File: src/rtl/road_steer_ctrl_pkg.sv
// Shared road game package: FSM states, steering decisions and default limits.
// Imported by the steering controller and its testbench.
package road_steer_ctrl_pkg;

    typedef enum logic [1:0] {
        S_IDLE  = 2'd0,
        S_RUN   = 2'd1,
        S_WRAP1 = 2'd2,
        S_WRAP2 = 2'd3
    } state_e;

    typedef enum logic [1:0] {
        D_NONE  = 2'd0,
        D_LEFT  = 2'd1,
        D_RIGHT = 2'd2,
        D_WRAP  = 2'd3
    } dec_e;

    localparam int unsigned STEP_FRAMES_DEF = 2;
    localparam logic [15:0] LEFT_LIMIT_DEF  = 16'd8;
    localparam logic [15:0] RIGHT_LIMIT_DEF = 16'd560;

    // A lone button at its limit wraps the road instead of stepping.
    function automatic dec_e decide(
        input logic        bl,
        input logic        br,
        input logic [15:0] pos,
        input logic [15:0] lo,
        input logic [15:0] hi
    );
        dec_e d;
        d = D_NONE;
        if (bl && !br) begin
            d = (pos > lo) ? D_LEFT : D_WRAP;
        end else if (br && !bl) begin
            d = (pos < hi) ? D_RIGHT : D_WRAP;
        end
        return d;
    endfunction

endpackage

File: src/rtl/road_steer_ctrl_sync2.sv
// Two-flop synchronizer for one asynchronous button input.
// Synchronous active-high reset clears both stages.
module sync2 (
    input  logic clk_i,
    input  logic rst_i,
    input  logic d_i,
    output logic q_o
);

    logic meta_q;
    logic sync_q;

    always_ff @(posedge clk_i) begin
        if (rst_i) begin
            meta_q <= 1'b0;
            sync_q <= 1'b0;
        end else begin
            meta_q <= d_i;
            sync_q <= meta_q;
        end
    end

    assign q_o = sync_q;

endmodule

File: src/rtl/road_steer_ctrl.sv
// Road steering controller: turns synchronized buttons into per-frame
// left/right/rollover pulses for the road horizontal counter.
module road_steer_ctrl
    import road_steer_ctrl_pkg::*;
#(
    parameter int unsigned STEP_FRAMES = STEP_FRAMES_DEF,
    parameter logic [15:0] LEFT_LIMIT  = LEFT_LIMIT_DEF,
    parameter logic [15:0] RIGHT_LIMIT = RIGHT_LIMIT_DEF
) (
    input  logic        clk,
    input  logic        reset,
    input  logic        frame,
    input  logic        go,
    input  logic        btnL,
    input  logic        btnR,
    input  logic [15:0] road_h_address,
    output logic        L,
    output logic        R,
    output logic        rollover,
    output logic        active
);

    localparam logic [7:0] LAST_FRAME = 8'(STEP_FRAMES - 1);

    logic   btn_l_s;
    logic   btn_r_s;
    dec_e   dec_d;
    state_e state_q;
    logic [7:0] fcnt_q;
    logic   l_q;
    logic   r_q;
    logic   ro_q;
    logic   act_q;

    sync2 u_sync_l (
        .clk_i (clk),
        .rst_i (reset),
        .d_i   (btnL),
        .q_o   (btn_l_s)
    );

    sync2 u_sync_r (
        .clk_i (clk),
        .rst_i (reset),
        .d_i   (btnR),
        .q_o   (btn_r_s)
    );

    always_comb begin
        dec_d = decide(btn_l_s, btn_r_s, road_h_address,
                       LEFT_LIMIT, RIGHT_LIMIT);
    end

    always_ff @(posedge clk) begin
        if (reset) begin
            state_q <= S_IDLE;
            fcnt_q  <= 8'd0;
            l_q     <= 1'b0;
            r_q     <= 1'b0;
            ro_q    <= 1'b0;
            act_q   <= 1'b0;
        end else begin
            l_q  <= 1'b0;
            r_q  <= 1'b0;
            ro_q <= 1'b0;
            case (state_q)
                S_IDLE: begin
                    fcnt_q <= 8'd0;
                    if (go) begin
                        state_q <= S_RUN;
                        act_q   <= 1'b1;
                    end
                end
                S_RUN: begin
                    if (frame) begin
                        if (fcnt_q == LAST_FRAME) begin
                            fcnt_q <= 8'd0;
                            case (dec_d)
                                D_LEFT:  l_q <= 1'b1;
                                D_RIGHT: r_q <= 1'b1;
                                D_WRAP: begin
                                    ro_q    <= 1'b1;
                                    state_q <= S_WRAP1;
                                end
                                default: ;
                            endcase
                        end else begin
                            fcnt_q <= fcnt_q + 8'd1;
                        end
                    end
                end
                // Give the road counter one quiet clock to settle its load.
                S_WRAP1: state_q <= S_WRAP2;
                S_WRAP2: begin
                    state_q <= S_RUN;
                    fcnt_q  <= 8'd0;
                end
                default: state_q <= S_IDLE;
            endcase
        end
    end

    assign L        = l_q;
    assign R        = r_q;
    assign rollover = ro_q;
    assign active   = act_q;

endmodule

File: config.mk
export PLATFORM = ihp-sg13g2
export DESIGN_NAME = road_steer_ctrl
export DESIGN_NICKNAME = d
export VERILOG_FILES = /design/src/rtl/road_steer_ctrl_pkg.sv /design/src/rtl/road_steer_ctrl_sync2.sv /design/src/rtl/road_steer_ctrl.sv
export SDC_FILE = /design/constraint.sdc
export NUM_CORES = 1
export LEC_CHECK = 0
export ABC_CLOCK_PERIOD_IN_PS = 1500
export BUFFER_PORTS_ARGS = -buffer_cell sg13g2_buf_2
export CORE_AREA = 30 30 93 96
export DETAILED_ROUTE_END_ITERATION = 6
export DIE_AREA = 0 0 123 126
export PLACE_DENSITY = 0.66
export SETUP_SLACK_MARGIN = 0.05
export SLEW_MARGIN = 30
export SYNTH_ARGS = -nofsm -noshare
export SYNTH_HDL_FRONTEND = slang
export SYNTH_SLANG_ARGS = --single-unit
File: constraint.sdc
create_clock -name clk -period 1.5 [get_ports clk]
set_input_delay 0.15 -clock clk [delete_from_list [all_inputs] [get_ports clk]]
set_output_delay 0.15 -clock clk [all_outputs]
set_load 0.1 [all_outputs]
Word level (Yosys, flattened, before mapping). Cells that the tools add are included.

Register bits: 18. Input port bits: 22. Output and inout bits: 4.

Add/subtract/negate cells: 1. $lt $le $gt $ge: 2. Equal/unequal tests: 11. Mux-type cells: 15. Bitwise gates (word level): 3. Reductions and logical operators: 11.

Operators by type and width (count): 16-bit by 4-bit > comparator with 1-bit output, second input constant (1); 16-bit by 10-bit < comparator with 1-bit output, second input constant (1); 8-bit 2-to-1 mux (2); 8-bit case mux with 2 select lines (1); 2-bit 2-to-1 mux (7); 8-bit by 1-bit adder with 8-bit output, second input constant (1); 2-bit == test, second input constant (4); 8-bit by 1-bit == test with 1-bit output, second input constant (1); 2-bit case mux with 4 select lines (1); 2-bit != test, second input constant (3); 2-bit by 1-bit == test with 1-bit output, second input constant (2); 1-bit 2-to-1 mux (4); 2-bit AND reduction (2); 4-bit AND reduction (1); 4-bit OR reduction (1); 1-bit NOT (3); 1-bit logical AND (2); 1-bit zero test (2); 2-bit zero test (1); 2-bit by 1-bit != test with 1-bit output, second input constant (1); 2-bit nonzero test (1); 2-bit OR reduction (1).

Longest topological paths before layout. Gate-level depths: netlist of run 1.

Depth after elaboration: 9. Gate-level depth with buffers: 6.

Modules after synthesis. Synthesis of run 1 repeated with hierarchy kept, for this count alone.

Cells, all modules: 99. Area, all modules: 1656.5 sq um.

Modules (own cells, without submodules): road_steer_ctrl (instances 1, cells an instance 89, area each 1409.7 sq um, seq. area each 685.8 sq um); sync2 (instances 2, cells an instance 5, area each 123.4 sq um, seq. area each 98.0 sq um).

Worst setup path after synthesis of run 1. OpenSTA, ideal clock, no wires.

Path kind: flip-flop to flip-flop. Start point: reg fcnt_q[6]. End point: reg state_q[1]. Setup time: 0.118 ns. Arrival time: 0.884 ns. Data required time: 1.382 ns. Slack: 0.499 ns. Cell stages (with the launch flop): 6. Buffers on the path: 0. Period minus slack after synthesis: 1.001 ns. Path through: dfrbpq_1 > or4_1 > or4_1 > nor3_2 > and2_2 > a21o_1.

Word-level cells in the longest chain between the ends: 3.

Ends and longest elaborated chain: start: declaration (line road_steer_ctrl.sv:29) `logic [7:0] fcnt_q;`; start signal: assignment (line road_steer_ctrl.sv:88) `fcnt_q <= fcnt_q + 8'd1;`; 8-bit by 1-bit == test with 1-bit output (line road_steer_ctrl.sv:76) `if (fcnt_q == LAST_FRAME) begin`; 2-bit != test (no line); 4-bit AND reduction (no line); end signal: assignment (line road_steer_ctrl.sv:70) `state_q <= S_RUN;`; end signal: assignment (line road_steer_ctrl.sv:83) `state_q <= S_WRAP1;`; end signal: assignment (line road_steer_ctrl.sv:93) `S_WRAP1: state_q <= S_WRAP2;`; end: declaration (line road_steer_ctrl.sv:28) `state_e state_q;`.

No other way between the ends. A chain may end at the register's enable or synchronous reset.

Worst setup path in the final report of run 1.
Start point: reg state_q[1]. End point: reg fcnt_q[6].

Word-level cells in the longest chain between the ends: 4. Elaborated cells between the ends (all ways): 8. Those cells by class: eq/ne: 3; mux: 1; reduce/logical: 4.

Ends and longest elaborated chain: start signal: assignment (line road_steer_ctrl.sv:56) `state_q <= S_IDLE;`; start signal: assignment (line road_steer_ctrl.sv:70); start signal: assignment (line road_steer_ctrl.sv:83); 2-bit == test / 2-bit zero test (equally long branches) (line road_steer_ctrl.sv:66) `case (state_q)`; 2-bit OR reduction (no line); 2-bit nonzero test (no line); 2-bit AND reduction (no line).

Parallel ways exist; a longest one is shown, timed or not.

==> metrics.md, run 1 <==
| Metric | Value |
|---|---|
| Final setup vio count | `0` |
| Fin crit period | `~1.1 ns` |
| Largest family of logic cells by synthesized area | `simple AND/OR/NAND/NOR gates` |
| Drt via density | `4.918` |
| Unrepaired setup endpoints after global routing | `false` |
| Distinct cells, synth | `24` |
| Slew margin rel. | `between 80% and 90%` |
| Clock Skews | `about 0.0066 ns` |
| Worst-path cell chain | `nand2b_1, o21ai_1, nor4_1, xnor2_1, nor2_1` |
| Layout fillers | `239` |
| Period Utilization, post-route | `76.03%` |
| Xor and xnor fraction of the mapped netlist area | `4.430%` |
| Share of cells above drive strength 1 | `22.45%` |
| Final GP Congestion | `between 0.4 and 0.5` |
| Post-synthesis simple-gate area fraction | `between 20% and 30%` |
| LEAKAGE | `0.1301 uW` |
| Gr usage total | `under 10%` |
| Stages on the worst setup path | `5` |
| Pins over their fanout limit | `0` |
| R2R cell count | `5` |
| Multi-input gate area | `around 700 sq um` |
| Worst setup startpoint | `state_q[1]` |
| CTS tree | `done` |
| Buf/Inv on CP | `0` |
| Worst hold path type | `in -> reg` |
| Synth Instances | `99` |
| Die area | `approximately 15000 sq um` |
| Flop2flop setup slack | `between 0.3 and 0.4 ns` |
| Core Rows | `17` |
| Synth Flop Type | `dfrbpq_1` |
| Critical R2R Launch | `state_q[1]` |
| Critical Path RT | `~1.6 ns` |
| Switch Pwr | `roughly 150 uW` |
| Root buffer cell | `buf_2` |
| Longest Clk Path Bufs | `2` |
| Vias in the first global route | `roughly 740` |
| Worst Setup EP | `fcnt_q[6]` |
| Worst Path Max Fanout | `8` |
| Top post-synthesis cells by count | `nor2_1 (19), dfrbpq_1 (18), o21ai_1 (7)` |
| Max Slew Vio Count | `0` |
| Area leader, netlist | `dfrbpq_1` |
| Reg clk slew, reported paths | `0.06 ns` |
| Arrival @ worst endpoint | `around 1.2 ns` |
| Total grt overflow | `0` |
| Final Hold Viols | `0` |
| Drt wl/cell | `roughly 21 microns` |
| Post-layout nets | `between 150 and 200` |
| CTS HTree Levels | `2` |
| Vias post-DR | `around 720` |
| Post-CTS setup repair buffer count | `0` |
| HPWL Detailed | `between 2000 and 3000 microns` |
| VDD IR max | `~3.7 mV` |
| First-pass GRT wire length | `about 4700 microns` |
| Mux cell area share after synthesis | `0%` |
| Residual DRC count | `0` |
| Worst slew pin tran | `between 0.3 and 0.4 ns` |
| Yosys warns | `1` |
| PwrDens | `441.1 nW/um^2` |
| Slowest cell on crit path | `o21ai_1` |
| Sw Share | `16.27%` |
| Final wirelength | `approximately 3000 microns` |
| Port Buf Inserts | `25` |
| Initial Util | `~41%` |
| Post-route ant nets | `0` |
| Max-cap violations | `0` |
| Sequential power share | `73.4%` |
| Latest clock arrival within the worst-skew pair | `around 0.19 ns` |
| Width of the die | `123 microns` |
| FMAX | `just under 900 MHz` |
| Layout Utilization | `50.81%` |
| FF+latch area | `~880 sq um` |
| Mean post-synth cell area | `roughly 17 sq um` |
| Max incr delay on CP | `about 0.35 ns` |
| Core Area | `around 4000 sq um` |
| Most common cell in the netlist | `nor2_1` |
| RR Endpoint | `fcnt_q[6]` |
| Top Ports | `26` |
| FF+latch count, synth | `18` |
| Top-area cell type share of the netlist area | `roughly 54%` |
| Total iterations of the first detailed-routing run | `4` |
| Seq/Total Area, Yosys | `a little over half` |
| Category of the worst setup path capture point | `flop` |
| N_taps | `0` |
| # clock sinks | `18` |
| Crit Path Class | `reg -> reg` |
| Post-synthesis compound-gate area fraction | `roughly 9%` |
| Sum of negative setup slack | `0 ns` |
| Initial antenna violation count | `0` |
| Iter 0 DRT Violations | `16` |
| Area contributors post-synth | `dfrbpq_1 (54%), nor2_1 (8.4%), xnor2_1 (4.4%)` |
| Cts repair resizes | `0` |
| P&R area growth vs syn | `24.36%` |
| Outcome | `complete, no violations` |
| Power share of the clock group | `between 10% and 20%` |
| Comb pwr share | `under 10%` |
| Crit start category | `flop` |
| Post-Syn Area | `about 1600 sq um` |
| # hold bufs at CTS | `0` |
| Largest net degree at the start of global routing | `9` |
| ANT cells | `0` |
| Total CTS buffers | `5` |
| Crit path max-delay family | `simple AND/OR/NAND/NOR gates` |
| Die height | `roughly 130 microns` |
| Cell internal pwr | `roughly 750 uW` |
cell type report:
| cell class | count | area share [%] |
|---|---|---|
| clock buffers | 5 | 2.226 |
| clock inverters | 2 | 0.5343 |
| inverters | 4 | 1.069 |
| multi-input cells | 74 | 35.00 |
| flip-flops and latches | 18 | 43.28 |
| tie cells | 18 | 6.411 |
| repair buffers | 26 | 11.49 |
sequential cells by signal, indices dropped and copies added (netlist names):
name and flops:
L 1, R 1, active 1, fcnt_q 8, rollover 1, state_q 2, u_sync_l.meta_q 1, u_sync_l.q_o 1
u_sync_r.meta_q 1, u_sync_r.q_o 1
cell usage in the layout (no fill, tap or decap), types with 2 or more instances in the layout:
| cell | n |
|---|---|
| buf_2 | 30 |
| nor2_1 | 19 |
| dfrbpq_1 | 18 |
| tiehi | 18 |
| o21ai_1 | 7 |
| nor2b_1 | 6 |
| nor3_1 | 6 |
| inv_1 | 6 |
| nand2b_1 | 5 |
| nand2_1 | 5 |
| xnor2_1 | 5 |
| a21oi_1 | 4 |
| a21o_1 | 2 |
| nand3_1 | 2 |
| or4_1 | 2 |
| nand3b_1 | 2 |
| and2_1 | 2 |
logic make-up after synthesis:
family,after synthesis
compound gates,15
other cells,1
buf+inv,6
simple gates,54
flops,18
xor+xnor,5
metal layers:
| layer | vias to the layer above | wire length (microns) | GRT usage (%) |
|---|---|---|---|
| Metal5 | - | 0 | 0 |
| Metal4 | 0 | 28 | 0 |
| Metal3 | 4 | 1073 | 3.827 |
| Metal2 | 294 | 1911 | 8.186 |
| Metal1 | 425 | - | - |
metrics by stage:
| stage | setup slack (ns) | power [uW] | cell area [sq um] | hold WS [ns] | std cells |
|---|---|---|---|---|---|
| CTS | 0.3610 | 904.1 | 2038 | 0.09454 | 147 |
| global route | 0.2484 | 933.7 | 2038 | 0.08017 | 147 |
| global placement | 0.4190 | 730.3 | 1981 | 0.2476 | 140 |
| floorplan | 0.4989 | 704.5 | 1762 | 0.2401 | 116 |
| finish | 0.3596 | 898.8 | 2038 | 0.1009 | 147 |
| detailed placement | 0.3935 | 731.4 | 1981 | 0.2478 | 140 |
worst min path at each step:
| stage | from | end | cells past startpoint |
|---|---|---|---|
| after floorplan | btnL | u_sync_l.meta_q | 1 |
| after global placement | u_sync_l.meta_q | u_sync_l.q_o | 1 |
| after detailed placement | u_sync_l.meta_q | u_sync_l.q_o | 1 |
| after CTS | btnL | u_sync_l.meta_q | 2 |
| after global routing | btnL | u_sync_l.meta_q | 2 |
| final | btnL | u_sync_l.meta_q | 2 |
power groups by stage:
stage                     clock, uW  combinational (uW)  sequential (uW)
after floorplan                   0                28.3              676
after detailed placement          0                61.3              670
after global routing            207                68.8              658
final                           178                61.6              660
after CTS                       183                61.6              659
after global placement            0                60.5              670
worst reg2reg max path: stages, from the launching register on:
cell and delay (ns):
dfrbpq_1 0.20, nand2b_1 0.17, o21ai_1 0.35, nor4_1 0.14
xnor2_1 0.12, nor2_1 0.05
(Power assumes the default switching activity.)
==> run 2: changes to the inputs <==
ABC_CLOCK_PERIOD_IN_PS = 950   (was 1500)
PLACE_DENSITY = 0.69   (was 0.66)
clock period = 0.95 ns   (was 1.5 ns; I/O delays follow)
==> metrics.md, run 2 (synthesis results as in run 1) <==
| Metric | Value |
|---|---|
| Outcome | `complete, but fails checks` |
| Failing checks | `setup timing` |
| Max Slew Vio Count | `0 (unchanged)` |
| Largest regs | `fcnt_q (8), state_q (2)` |
| Width of the die | `123 microns (unchanged)` |
| Share of cells above drive strength 1 | `31.36% (+8.9 points)` |
| Post-route ant nets | `0 (unchanged)` |
| Period Utilization, post-route | `105.7% (+30 points)` |
| Unrepaired setup endpoints after global routing | `true` |
| Latest clock arrival within the worst-skew pair | `0.19 ns (about the same)` |
| Sum of negative setup slack | `-0.2220 ns (-0.2220 ns)` |
| Total grt overflow | `0 (unchanged)` |
| Worst Setup EP | `state_q[1]` |
| Drt via density | `4.799 (-2.4%)` |
| Arrival @ worst endpoint | `1.07 ns (-0.15 ns)` |
| Die height | `126 microns (unchanged)` |
| LEAKAGE | `0.1156 uW (-11%)` |
| Initial Util | `40.86% (unchanged)` |
| Residual DRC count | `0 (unchanged)` |
| DR WL Metal4 | `79 microns (+180%)` |
| Worst setup startpoint | `fcnt_q[6]` |
| Longest Clk Path Bufs | `2 (unchanged)` |
| Core Area | `4010 sq um (unchanged)` |
| Drt wl/cell | `19.13 microns (-6.7%)` |
| P&R area growth vs syn | `40.64%` |
| Final wirelength | `3233 microns (+7.3%)` |
| Final setup vio count | `5 (+5)` |
| Final GP Congestion | `0.4820 (-2.4%)` |
| Total iterations of the first detailed-routing run | `4 (unchanged)` |
| Clock Skews | `0.007569 ns (+0.0009247 ns)` |
| Core Rows | `17 (unchanged)` |
| Initial antenna violation count | `0 (unchanged)` |
| FMAX | `995.7 MHz (+14%)` |
| N_taps | `0 (unchanged)` |
| Vias in the first global route | `778 (+5.4%)` |
| Die area | `15500 sq um (unchanged)` |
| Final WS setup | `-0.05429 ns (-0.4139 ns)` |
| Category of the worst setup path capture point | `flop` |
| Worst hold path type | `in -> reg` |
| Vias post-DR | `811 (+12%)` |
| Critical Path RT | `1.02 ns (-0.56 ns)` |
| R2R cell count | `5 (unchanged)` |
| Final Hold Viols | `0 (unchanged)` |
| FF+latch area | `889.1 sq um (+0.82%)` |
| Multi-input gate area | `765.7 sq um (+7.4%)` |
| CTS tree | `done` |
| Post-layout nets | `191 (+13%)` |
| # hold bufs at CTS | `0 (unchanged)` |
| Reg clk slew, reported paths | `0.06 ns (about the same)` |
| First-pass GRT wire length | `4874 microns (+3.4%)` |
| CTS HTree Levels | `2 (unchanged)` |
| Fin crit period | `1.004 ns (-0.1361 ns)` |
| Worst Path Max Fanout | `3 (-5)` |
| Port Buf Inserts | `25 (unchanged)` |
| Worst slew pin tran | `0.2219 ns (-0.1372 ns)` |
| Metal2 wire length | `2085 microns (+9.1%)` |
| Largest net degree at the start of global routing | `9 (unchanged)` |
| Crit Path Class | `reg -> reg` |
| Flop2flop setup slack | `-0.05 ns (-0.41 ns)` |
| # clock sinks | `18 (unchanged)` |
| Iter 0 DRT Violations | `39 (+23)` |
| PwrDens | `623.5 nW/um^2 (+41%)` |
| Top Ports | `26 (unchanged)` |
| Commonest non-fill, non-tap cell in the layout | `buf_2` |
| Layout fillers | `230 (-3.8%)` |
| Gr usage total | `2.944% (+0.084 points)` |
| Critical R2R Launch | `fcnt_q[6]` |
| Max-cap violations | `0 (unchanged)` |
| Root buffer cell | `buf_2` |
| Biggest register | `fcnt_q` |
| ANT cells | `0 (unchanged)` |
| HPWL Detailed | `2658 microns (+5.9%)` |
| Layout Utilization | `57.47% (+6.7 points)` |
| Pins over their fanout limit | `0 (unchanged)` |
| Slew margin rel. | `91.15% (+5.5 points)` |
| Total CTS buffers | `5 (unchanged)` |
| RR Endpoint | `state_q[1]` |
| VDD IR max | `5.542 mV (+52%)` |
| Crit start category | `flop` |
| Metal3 routed WL | `1067 microns (-0.56%)` |
| Max FFs per register | `8 (unchanged)` |
| Commonest cells after routing, fill and taps aside | `buf_2 (34), tiehi (18), nor2_1 (16), buf_1 (16), dfrbpq_1 (14)` |
[run 2: changes by cell type in the layout (fill, tap and decap cells not counted), sizes merged]
| cell | previous run | this run |
|---|---|---|
| buf | 31 | 53 |
[run 2: repair_timing]
item / 4_1_cts / 5_1_grt
pin swaps: 5 / 15
setup buffers: 1 / 4
endpoints found under the setup margin: 9 / 11
resized for setup: 4 / 16
[run 2: area by class of cell]
type,count,area share (%)
Multi-Input combinational cell,74,33.23
Timing Repair Buffer,48,19.13
Sequential cell,18,38.58
Inverter,4,0.9449
Tie cell,18,5.669
Clock buffer,5,1.969
Clock inverter,2,0.4724
[run 2: worst min-delay path by stage]
stage | startpoint | end | slack [ns] | cells past startpoint
floorplan | btnL | u_sync_l.meta_q | 0.19 | 1
global placement | u_sync_r.meta_q | u_sync_r.q_o | 0.25 | 1
detailed placement | u_sync_l.meta_q | u_sync_l.q_o | 0.25 | 1
CTS | btnL | u_sync_l.meta_q | 0.05 | 2
global route | btnL | u_sync_l.meta_q | 0.03 | 2
finish | btnL | u_sync_l.meta_q | 0.06 | 2
[run 2: through the flow]
step	cell area (sq um)	cells	power, uW	hold WS, ns	setup WS [ns]
3_5_place_dp	2123	157	1162	0.2495	-0.05719
6_report	2304	169	1437	0.05821	-0.05429
5_1_grt	2304	169	1489	0.02790	-0.09275
4_1_cts	2194	165	1435	0.04811	-0.06028
2_1_floorplan	1774	116	1113	0.1851	-0.05007
3_3_place_gp	2123	157	1159	0.2477	-0.03153
[run 2: layer usage]
layer / global-route usage, % / share of wire [%]
Metal2: 8.396 / 64
Metal3: 3.962 / 33
Metal4: 0 / 2.4
Metal5: 0 / 0
[run 2: power breakdown]
part / switching (uW) / internal (uW)
sequential: 5.33 / 1040
combinational: 63.3 / 53.2
clock: 167 / 111
[run 2: worst max-delay path, cell delays in order, from the launching register on]
cell      delay, ns
dfrbpq_1       0.18
or4_1          0.20
or4_1          0.18
nor3_2         0.09
and2_2         0.13
a21o_1         0.10
==> run 3: changes to the inputs <==
ABC_CLOCK_PERIOD_IN_PS = 900   (was 950)
CORE_AREA = 17 17 80 83   (was 30 30 93 96)
DIE_AREA = 0 0 97 100   (was 0 0 123 126)
clock period = 0.9 ns   (was 0.95 ns; I/O delays follow)
==> metrics.md, run 3 (synthesis results as in run 1) <==
| Metric | Value |
|---|---|
| Fin area | `2332 sq um (+1.2%)` |
| First-pass GRT wire length | `5104 microns (+4.7%)` |
| LEAKAGE | `0.09672 uW (-16%)` |
| Commonest cells after routing, fill and taps aside | `buf_2 (34), buf_1 (21), tiehi (18)` |
| Arrival @ worst endpoint | `1.07 ns (about the same)` |
| R2R cell count | `6 (+1)` |
| Die area | `9700 sq um (-37%)` |
| ANT cells | `0 (unchanged)` |
| Die height | `100 microns (-21%)` |
| Gr usage total | `5.104% (+2.2 points)` |
| Buf/Inv on CP | `1 (+1)` |
| Core Area | `3774 sq um (-5.9%)` |
| Root buffer cell | `buf_2` |
| Port Buf Inserts | `25 (unchanged)` |
| Max incr delay on CP | `0.20 ns (about the same)` |
| FMAX | `988.1 MHz (-0.76%)` |
| Max Slew Vio Count | `0 (unchanged)` |
| Final setup vio count | `8 (+3)` |
| Worst Setup EP | `state_q[0]` |
| Final WS setup | `-0.1120 ns (-0.05771 ns)` |
| VDD IR max | `5.666 mV (+2.2%)` |
| Clock Skews | `0.007743 ns (+0.0001739 ns)` |
| Largest regs | `fcnt_q (8), state_q (2)` |
| Drt wl/cell | `18.21 microns (-4.8%)` |
| Reg clk slew, reported paths | `0.06 ns (about the same)` |
| # hold bufs at CTS | `0 (unchanged)` |
| Final wirelength | `3169 microns (-2.0%)` |
| Total CTS buffers | `5 (unchanged)` |
| Share of cells above drive strength 1 | `28.74% (-2.6 points)` |
| Critical Path RT | `0.96 ns (-0.06 ns)` |
| Flop2flop setup slack | `-0.11 ns (-0.06 ns)` |
| Worst hold path type | `in -> reg` |
| Drt via density | `4.816 (+0.36%)` |
| Top sig layer | `Metal4` |
| Failing checks | `setup timing` |
| N_taps | `0 (unchanged)` |
| HPWL Detailed | `2551 microns (-4.0%)` |
| Max FFs per register | `8 (unchanged)` |
| Post-layout nets | `196 (+2.6%)` |
| Period Utilization, post-route | `112.4% (+6.7 points)` |
| CTS tree | `done` |
| Critical R2R Launch | `fcnt_q[6]` |
| Largest net degree at the start of global routing | `9 (unchanged)` |
| # clock sinks | `18 (unchanged)` |
| CTS HTree Levels | `2 (unchanged)` |
| Layout Utilization | `61.78% (+4.3 points)` |
| Latest clock arrival within the worst-skew pair | `0.20 ns (about the same)` |
| Total iterations of the first detailed-routing run | `4 (unchanged)` |
| Dpl cell area | `2177 sq um (+2.6%)` |
| Metal2 wire length | `2071 microns (-0.67%)` |
| Commonest non-fill, non-tap cell in the layout | `buf_2` |
| Iter 0 DRT Violations | `70 (+79%)` |
| Worst slew pin tran | `0.2219 ns (+0.0000007153 ns)` |
| Sum of negative setup slack | `-0.5739 ns (-0.3519 ns)` |
| Initial Util | `43.41% (+2.6 points)` |
| Pins over their fanout limit | `0 (unchanged)` |
| Crit start category | `flop` |
| Residual DRC count | `0 (unchanged)` |
| Final Hold Viols | `0 (unchanged)` |
| Max-cap violations | `0 (unchanged)` |
| Worst path most repeated cell | `or4_1` |
| Top Ports | `26 (unchanged)` |
| Worst-path cell chain | `or4_1, or4_1, buf_2, nor2_2, and2_1, a221oi_1` |
| Initial antenna violation count | `0 (unchanged)` |
| Pre-CTS WS | `-0.1010 ns (-0.04379 ns)` |
| Slowest cell on crit path | `or4_1` |
| DR WL Metal4 | `33 microns (-58%)` |
| Unrepaired setup endpoints after global routing | `true` |
| Outcome | `complete, but fails checks` |
| Post-route ant nets | `0 (unchanged)` |
| Width of the die | `97 microns (-21%)` |
| Vias post-DR | `838 (+3.3%)` |
| Core Rows | `16 (-1)` |
| Final GP Congestion | `0.4591 (-4.8%)` |
| P&R area growth vs syn | `42.30%` |
| Fin crit period | `1.012 ns (+0.007712 ns)` |
| PwrDens | `651.4 nW/um^2 (+4.5%)` |
| Metal3 routed WL | `1065 microns (-0.19%)` |
| Longest Clk Path Bufs | `2 (unchanged)` |
| Slew margin rel. | `91.15% (unchanged)` |
| Category of the worst setup path capture point | `flop` |
| Crit Path Class | `reg -> reg` |
| RR Endpoint | `state_q[0]` |
| Vias in the first global route | `828 (+6.4%)` |
| Worst setup startpoint | `fcnt_q[6]` |
| Crit path max-delay family | `simple AND/OR/NAND/NOR gates` |
| Stages on the worst setup path | `6 (+1)` |
| Worst Path Max Fanout | `2 (-1)` |
| Total grt overflow | `0 (unchanged)` |
| Biggest register | `fcnt_q` |
-- run 3: changes by cell type in the layout (fill, tap and decap cells not counted) --
cell	change
a21oi_1	+1
a21oi_2	-1
buf_1	+5
dfrbpq_1	+2
dfrbpq_2	-2
-- run 3: power breakdown --
part           switching [uW]  total [uW]  internal (uW)
sequential               5.47        1100           1090
combinational            68.5         124           55.2
clock                     178         295            117
total                     252        1520           1270
-- run 3: timing repair --
item                       CTS  global route
hold endpoints to repair     0             0
pin swaps                    2             8
setup buffers                4             4
cloned                       0             0
resized for setup            5             5
setup endpoints to repair   10            13
-- run 3: worst min path at each step --
stage,start,endpoint,slack [ns],cells past startpoint
5_1_grt,btnR,u_sync_r.meta_q,0.01,2
3_5_place_dp,btnR,u_sync_r.meta_q,0.25,2
2_1_floorplan,btnL,u_sync_l.meta_q,0.18,1
3_3_place_gp,btnR,u_sync_r.meta_q,0.24,2
4_1_cts,btnR,u_sync_r.meta_q,0.04,2
6_report,btnR,u_sync_r.meta_q,0.04,2
-- run 3: cell type report --
| type | count | area, sq um |
|---|---|---|
| clock inverters | 2 | 10.89 |
| repair buffers | 53 | 477.2 |
| fillers | 222 | 1442 |
| multi-input cells | 74 | 760.2 |
| flip-flops and latches | 18 | 885.4 |
| tie cells | 18 | 130.6 |
| inverters | 4 | 21.77 |
| clock buffers | 5 | 45.36 |
-- run 3: stage by stage --
| step | total power (uW) | instances | hold WS, ns |
|---|---|---|---|
| final | 1519 | 174 | 0.03941 |
| after global routing | 1581 | 174 | 0.01035 |
| after CTS | 1525 | 170 | 0.03592 |
| after detailed placement | 1235 | 159 | 0.2456 |
| after global placement | 1229 | 159 | 0.2442 |
| after floorplan | 1176 | 116 | 0.1801 |
-- run 3: metal layers --
layer   global-route usage, %  vias to the layer above
Metal2                  15.82                      348
Metal3                  6.115                       12
Metal1                      -                      478
Metal5                      0                        -
Metal4                      0                        0
